### src/rtl/mem_boot_pkg.sv
// Shared types and constants for the memory boot sequencer.
package mem_boot_pkg;

    localparam int unsigned IDX_W      = 8;
    localparam int unsigned IMEM_SHIFT = 2;
    localparam int unsigned DMEM_SHIFT = 3;
    localparam logic [6:0]  STOP_OPC   = 7'b1111110;

    typedef enum logic [2:0] {
        IDLE,
        LOAD_D,
        LOAD_I,
        RUN,
        DUMP_RD,
        DUMP_OUT,
        DONE
    } state_e;

    // Dump word address; the word index wraps within the 7-bit dmem index space.
    function automatic logic [63:0] dump_addr(input logic [6:0] base, input logic [7:0] k);
        logic [6:0] w;
        w = base + k[6:0];
        return 64'(w) << DMEM_SHIFT;
    endfunction

endpackage

### src/rtl/boot_run_monitor.sv
// Run-phase monitor: cycle counter, STOP/timeout detection and test_id capture.
module boot_run_monitor import mem_boot_pkg::*; #(
    parameter int unsigned TIMEOUT = 99999,
    parameter int unsigned CNT_W   = 32
) (
    input  logic             clk,
    input  logic             arst,
    input  logic             clr,
    input  logic             run,
    input  logic             cpu_enable,
    input  logic [31:0]      cpu_instr,
    output logic             stop_c,
    output logic             tmo_c,
    output logic [CNT_W-1:0] cycle_count,
    output logic [3:0]       test_id,
    output logic             timeout
);

    logic unused_instr;
    assign unused_instr = ^cpu_instr[27:7];

    // STOP takes priority over a coincident timeout.
    assign stop_c = run && cpu_enable && (cpu_instr[6:0] == STOP_OPC);
    assign tmo_c  = run && !stop_c && (cycle_count == CNT_W'(TIMEOUT));

    always_ff @(posedge clk or posedge arst) begin
        if (arst) begin
            cycle_count <= '0;
            test_id     <= '0;
            timeout     <= 1'b0;
        end else if (clr) begin
            cycle_count <= '0;
            test_id     <= '0;
            timeout     <= 1'b0;
        end else begin
            if (run && !stop_c && !tmo_c) begin
                cycle_count <= cycle_count + CNT_W'(1);
            end
            if (stop_c) begin
                test_id <= cpu_instr[31:28];
            end
            if (tmo_c) begin
                timeout <= 1'b1;
            end
        end
    end

endmodule

### src/rtl/mem_boot_seq.sv
// Boot sequencer: loads dmem then imem from the host, runs the cpu, dumps a dmem window.
module mem_boot_seq import mem_boot_pkg::*; #(
    parameter int unsigned IMEM_WORDS = 128,
    parameter int unsigned DMEM_WORDS = 128,
    parameter int unsigned TIMEOUT    = 99999,
    parameter int unsigned CNT_W      = 32
) (
    input  logic             clk,
    input  logic             arst,
    input  logic             start,
    input  logic [6:0]       dump_base,
    input  logic [7:0]       dump_len,
    input  logic             host_valid,
    output logic             host_ready,
    input  logic [63:0]      host_data,
    output logic             imem_wen,
    output logic [63:0]      imem_addr,
    output logic [31:0]      imem_wdata,
    output logic             dmem_wen,
    output logic             dmem_ren,
    output logic [63:0]      dmem_addr,
    output logic [63:0]      dmem_wdata,
    input  logic [63:0]      dmem_rdata,
    input  logic [31:0]      cpu_instr,
    output logic             cpu_enable,
    output logic             out_valid,
    input  logic             out_ready,
    output logic [63:0]      out_data,
    output logic [CNT_W-1:0] cycle_count,
    output logic [3:0]       test_id,
    output logic             timeout,
    output logic             done
);

    state_e           state_q, state_d;
    logic [IDX_W-1:0] idx_q, idx_d;
    logic [7:0]       k_q, k_d, len_q, len_d;
    logic [6:0]       base_q, base_d;
    logic [63:0]      out_data_d;
    logic             out_valid_d, cpu_enable_d, done_d;
    logic             clr_c, run_c, stop_c, tmo_c;

    assign run_c = (state_q == RUN);

    boot_run_monitor #(
        .TIMEOUT (TIMEOUT),
        .CNT_W   (CNT_W)
    ) u_run_monitor (
        .clk         (clk),
        .arst        (arst),
        .clr         (clr_c),
        .run         (run_c),
        .cpu_enable  (cpu_enable),
        .cpu_instr   (cpu_instr),
        .stop_c      (stop_c),
        .tmo_c       (tmo_c),
        .cycle_count (cycle_count),
        .test_id     (test_id),
        .timeout     (timeout)
    );

    always_ff @(posedge clk or posedge arst) begin
        if (arst) begin
            state_q    <= IDLE;
            idx_q      <= '0;
            k_q        <= '0;
            len_q      <= '0;
            base_q     <= '0;
            out_data   <= '0;
            out_valid  <= 1'b0;
            cpu_enable <= 1'b0;
            done       <= 1'b0;
        end else begin
            state_q    <= state_d;
            idx_q      <= idx_d;
            k_q        <= k_d;
            len_q      <= len_d;
            base_q     <= base_d;
            out_data   <= out_data_d;
            out_valid  <= out_valid_d;
            cpu_enable <= cpu_enable_d;
            done       <= done_d;
        end
    end

    always_comb begin
        state_d      = state_q;
        idx_d        = idx_q;
        k_d          = k_q;
        len_d        = len_q;
        base_d       = base_q;
        out_data_d   = out_data;
        out_valid_d  = out_valid;
        cpu_enable_d = cpu_enable;
        done_d       = done;
        clr_c        = 1'b0;
        host_ready   = 1'b0;
        imem_wen     = 1'b0;
        imem_addr    = '0;
        imem_wdata   = '0;
        dmem_wen     = 1'b0;
        dmem_ren     = 1'b0;
        dmem_addr    = '0;
        dmem_wdata   = '0;

        case (state_q)
            IDLE, DONE: begin
                if (start) begin
                    state_d = LOAD_D;
                    idx_d   = '0;
                    k_d     = '0;
                    base_d  = dump_base;
                    len_d   = dump_len;
                    done_d  = 1'b0;
                    clr_c   = 1'b1;
                end
            end
            LOAD_D: begin
                host_ready = 1'b1;
                if (host_valid) begin
                    dmem_wen   = 1'b1;
                    dmem_addr  = 64'(idx_q) << DMEM_SHIFT;
                    dmem_wdata = host_data;
                    if (idx_q == IDX_W'(DMEM_WORDS - 1)) begin
                        idx_d   = '0;
                        state_d = LOAD_I;
                    end else begin
                        idx_d = idx_q + IDX_W'(1);
                    end
                end
            end
            LOAD_I: begin
                host_ready = 1'b1;
                if (host_valid) begin
                    imem_wen   = 1'b1;
                    imem_addr  = 64'(idx_q) << IMEM_SHIFT;
                    imem_wdata = host_data[31:0];
                    if (idx_q == IDX_W'(IMEM_WORDS - 1)) begin
                        idx_d        = '0;
                        state_d      = RUN;
                        cpu_enable_d = 1'b1;
                    end else begin
                        idx_d = idx_q + IDX_W'(1);
                    end
                end
            end
            RUN: begin
                if (stop_c) begin
                    cpu_enable_d = 1'b0;
                    if (len_q == 8'd0) begin
                        state_d = DONE;
                        done_d  = 1'b1;
                    end else begin
                        state_d = DUMP_RD;
                    end
                end else if (tmo_c) begin
                    cpu_enable_d = 1'b0;
                    state_d      = DONE;
                    done_d       = 1'b1;
                end
            end
            DUMP_RD: begin
                dmem_ren  = 1'b1;
                dmem_addr = dump_addr(base_q, k_q);
                state_d   = DUMP_OUT;
            end
            DUMP_OUT: begin
                // out_valid low here means read data arrives this cycle.
                if (!out_valid) begin
                    out_data_d  = dmem_rdata;
                    out_valid_d = 1'b1;
                end else if (out_ready) begin
                    out_valid_d = 1'b0;
                    if (k_q == len_q - 8'd1) begin
                        state_d = DONE;
                        done_d  = 1'b1;
                    end else begin
                        k_d       = k_q + 8'd1;
                        dmem_ren  = 1'b1;
                        dmem_addr = dump_addr(base_q, k_q + 8'd1);
                    end
                end
            end
            default: state_d = IDLE;
        endcase
    end

endmodule

### config.mk
export PLATFORM = asap7
export DESIGN_NAME = mem_boot_seq
export DESIGN_NICKNAME = d
export VERILOG_FILES = /design/src/rtl/mem_boot_pkg.sv /design/src/rtl/boot_run_monitor.sv /design/src/rtl/mem_boot_seq.sv
export SDC_FILE = /design/constraint.sdc
export NUM_CORES = 1
export LEC_CHECK = 0
export BUFFER_PORTS_ARGS = -buffer_cell BUFx3_ASAP7_75t_R
export CELL_PAD_IN_SITES_DETAIL_PLACEMENT = 1
export CELL_PAD_IN_SITES_GLOBAL_PLACEMENT = 2
export CORE_ASPECT_RATIO = 0.9
export CORE_UTILIZATION = 28
export CORNER = BC
export CTS_BUF_LIST = BUFx16f_ASAP7_75t_R
export DETAILED_ROUTE_END_ITERATION = 16
export GPL_TIMING_DRIVEN = 0
export PLACE_DENSITY = 0.86
export SLEW_MARGIN = 0
export SYNTH_ARGS = -nofsm -noshare
export SYNTH_HDL_FRONTEND = slang
export SYNTH_SLANG_ARGS = --single-unit
### constraint.sdc
# times in ps, capacitances in fF
create_clock -name clk -period 390 [get_ports clk]
set_input_delay 39 -clock clk [delete_from_list [all_inputs] [get_ports clk]]
set_output_delay 39 -clock clk [all_outputs]
set_load 0.5 [all_outputs]
==> flow_summary.ini <==
[die]
effective_utilization_at_floorplan_pct = 28.58
io_pins = 512
fp.dieArea_um2 = 549.0
fp-row-count = 74
chipWidth_um = 24.59
die-height_um = 22.33
core_region_area_um2 = 449.9

[final_layout]
count_of_filler_cells_inserted_in_the_layout = 3072
post_route_cells_drive_above_1_share_pct = 52.57
stdcell_area_um2 = 186.5
final_cell_mix = 382 x BUFx3_ASAP7_75t_R, 196 x BUFx2_ASAP7_75t_R, 151 x INVx1_ASAP7_75t_R
finish.net_count = 1886
post_layout_nonfiller_instances = 1858
layout_commonest_cell = BUFx3_ASAP7_75t_R
n_antenna_cell = 0
synth_to_final_area_change_pct = 45.04

[worst_setup_path]
worst-endpoint-arrival_ps = 340
timing.critical_path.cells = BUFx3, AO21x1, AO221x1, FAx1, FAx1, INVx1, FAx1, XOR2x2, XNOR2x2, AO222x2, BUFx3
regToRegSetupSlack_ps = 56
worstReg2RegEnd = u_run_monitor.cycle_count[30]
critPathSlowestCell = DFFASRHQNx1_ASAP7_75t_R
timing.critical_path.max_delay_family = compound AO/OA/AOI/OAI gates
cp_common_cell = FAx1_ASAP7_75t_R
worst_path_largest_cell_delay_ps = 53
startpoint_type_of_the_worst_setup_path = flop
cp_max_fo = 10
ff2ff_path_depth = 10
crit-reg2reg-launch = u_run_monitor.cycle_count[0]
critPathRequiredTime_ps = 351
criticalPathCategory = reg -> out
critPathBufInv = 3
setup.worst_path.end_class = primary output

[job]
maxCapViolCount = 0

[logic_synthesis]
synthDistinctLibCells = 37
synth.yosys.warnings = 1
synth_xor_xnor_area_share_pct = 4.649
avgSynthCellArea_um2 = 0.1266
synth_fa_ha_area_share_pct = 1.417
synth_comb_area_leader = compound AO/OA/AOI/OAI gates
synth-compound-area-share_pct = 19.51
synth_sequential_area_ratio_pct = 40.68
synthesis.area_um2 = 128.6
synthesis.instances = 1016
postSynth.asyncResetShare_pct = 100.0
yosys.area_share.simple_pct = 19.04
yosys_reg_bits = 138
synth_flop_cell = DFFASRHQNx1_ASAP7_75t_R

[outcome]
status = complete, no violations

[sta]
final.min_clock_period_ps = 378.8
max_freq_mhz = 2640
max-slew-margin-rel_pct = 57.21
clock_skew_ps = 6.856
finalSetupViolCount = 0
hold_viol_final = 0
grt_setup_unrepaired = no
setup_tns_final_ps = 0
max_transition_viols_final = 0
worst_pin_slew_ps = 136.9
layout_worst_path_cycle_share_pct = 97.12
hold-worst-slack_ps = 5.958

[clock_tree]
htreeDepth = 4
worstSkewPairLatency_ps = 49
clock_input_transition_at_the_sequential_cells_of_the_worst_setup_and_hold_paths_ps = 9
cts_root_buf = BUFx16f_ASAP7_75t_R
max-clock-path-buffers = 2
cts.sinks = 138
tritoncts_buffers = 17
tritoncts = built

[route]
route.detailed.wl_per_inst_um = 2.351
number_of_design_rule_violations_left_by_the_first_detailed_router_iteration = 161
drc_violation_count_after_routing = 0
drt-pass1-iter-count = 3
vias_per_cell = 6.173
routed_wl_um = 4369
ant_nets = 0
via_count_of_the_routed_design = 11470

[grt]
grt.total_usage_pct = 9.515
gr-total-overflow = 0
grt_max_degree = 58
via_count_of_the_first_global_routing_pass = 11130
grt_pass1_wl_um = 6539

[min_path]
min-delay-path-class = in -> reg
whs_endpoint = out_data[53]
holdCritStartpoint = dmem_rdata[53]
min_path_cells = 2

[place]
hpwlAfterDp_um = 3554
placed_area_um2 = 177.5
globalplace.congestion = 0.5972
port_bufs = 378
place.detailed.instances = 1792

[power_and_ir_drop]
final_total_pwr_mw = 3.624
leakage_nw = 109.2
max-vdd-ir-drop_mv = 4.748
pwr_density_cell_nw_per_um2 = 19430
worst max path at each step:
stage,slack (ps),end,cells past startpoint,startpoint
6_report,11,dmem_addr[8],11,k_q[0]
5_1_grt,0.7,dmem_addr[8],11,k_q[0]
4_1_cts,1,dmem_addr[9],9,len_q[2]
3_5_place_dp,55,dmem_addr[8],11,k_q[0]
3_3_place_gp,-20,u_run_monitor.cycle_count[11],2,arst
2_1_floorplan,74,u_run_monitor.cycle_count[30],10,u_run_monitor.cycle_count[0]
power by group:
group	internal, mW	total (mW)	switching [mW]	leakage, nW
sequential	0.817	0.964	0.147	15.7
combinational	1.14	2.00	0.862	87.5
clock	0.410	0.663	0.254	6.03
synth_stat cells (5+ instances only):
| cell | n | area [um^2] |
|---|---|---|
| BUFx2_ASAP7_75t_R | 164 | 11.96 |
| OA21x2_ASAP7_75t_R | 92 | 9.390 |
| OAI22x1_ASAP7_75t_R | 5 | 0.7290 |
| NOR2x1_ASAP7_75t_R | 11 | 0.9623 |
| AND3x1_ASAP7_75t_R | 29 | 2.537 |
| XNOR2x2_ASAP7_75t_R | 26 | 4.170 |
| OR2x2_ASAP7_75t_R | 9 | 0.7873 |
| DFFASRHQNx1_ASAP7_75t_R | 138 | 52.31 |
| OR4x1_ASAP7_75t_R | 12 | 1.225 |
| AO222x2_ASAP7_75t_R | 6 | 1.050 |
| OAI21x1_ASAP7_75t_R | 18 | 2.100 |
| INVx1_ASAP7_75t_R | 150 | 6.561 |
| AO21x1_ASAP7_75t_R | 89 | 7.786 |
| OR3x1_ASAP7_75t_R | 25 | 2.187 |
| NAND2x1_ASAP7_75t_R | 37 | 3.237 |
| XOR2x2_ASAP7_75t_R | 8 | 1.283 |
| AND4x1_ASAP7_75t_R | 14 | 1.429 |
| AND2x2_ASAP7_75t_R | 126 | 11.02 |
| OA211x2_ASAP7_75t_R | 13 | 1.516 |
| AND5x1_ASAP7_75t_R | 5 | 0.5832 |
| FAx1_ASAP7_75t_R | 7 | 1.429 |
logic make-up (layout without fill, tap and decap cells):
family	Yosys count	count (layout)
AOI/OAI and AO/OA	241	241
xor gates and xnor gates	37	37
adders and majority gates	10	10
buffers and inverters	316	762
DFF	138	138
other	2	250
and+or+nand+nor	272	272
metrics by stage:
step / utilization, % / setup slack (ps)
2_1_floorplan: - / 74.44
6_report: 41.45 / 11.21
3_3_place_gp: 39.30 / -19.94
5_1_grt: 41.45 / 0.6571
4_1_cts: 41.39 / 1.174
3_5_place_dp: 39.45 / 55.08
layer usage:
metal / up-vias / wire length [um] / global-route usage, %
M6: 0 / 0 / 0
M3: 815 / 1957 / 18.07
M4: 252 / 499 / 5.003
M5: 4 / 249 / 3.645
M7: - / 0 / 0
M2: 6133 / 1663 / 20.20
M1: 4265 / - / -
sequential cells by signal, indices dropped and copies added, names as in the netlist, 3 cells and up:
signal                     flops
out_data                      64
u_run_monitor.cycle_count     32
idx_q                          8
k_q                            8
len_q                          8
base_q                         7
u_run_monitor.test_id          4
state_q                        3
what timing repair did:
action / 4_1_cts / 5_1_grt
hold buffers: 34 / 0
setup buffers: 0 / 2
setup endpoints to repair: 0 / 6
gates resized for setup: 0 / 3
endpoints found under the hold margin: 34 / 0
cell type report:
type                       instances  area, um^2  area share (%)
tie                              250       10.94           5.863
tap                              148       4.316           2.314
buffer                           166       12.28           6.583
multi-input combinational        560       57.43           30.80
inverter                         150       6.590           3.534
clock buffer                      17       5.453           2.924
sequential                       138       52.31           28.05
clock inverter                    13      0.8165          0.4378
timing repair buffer             416       36.36           19.50
(Power assumes the default switching activity.)
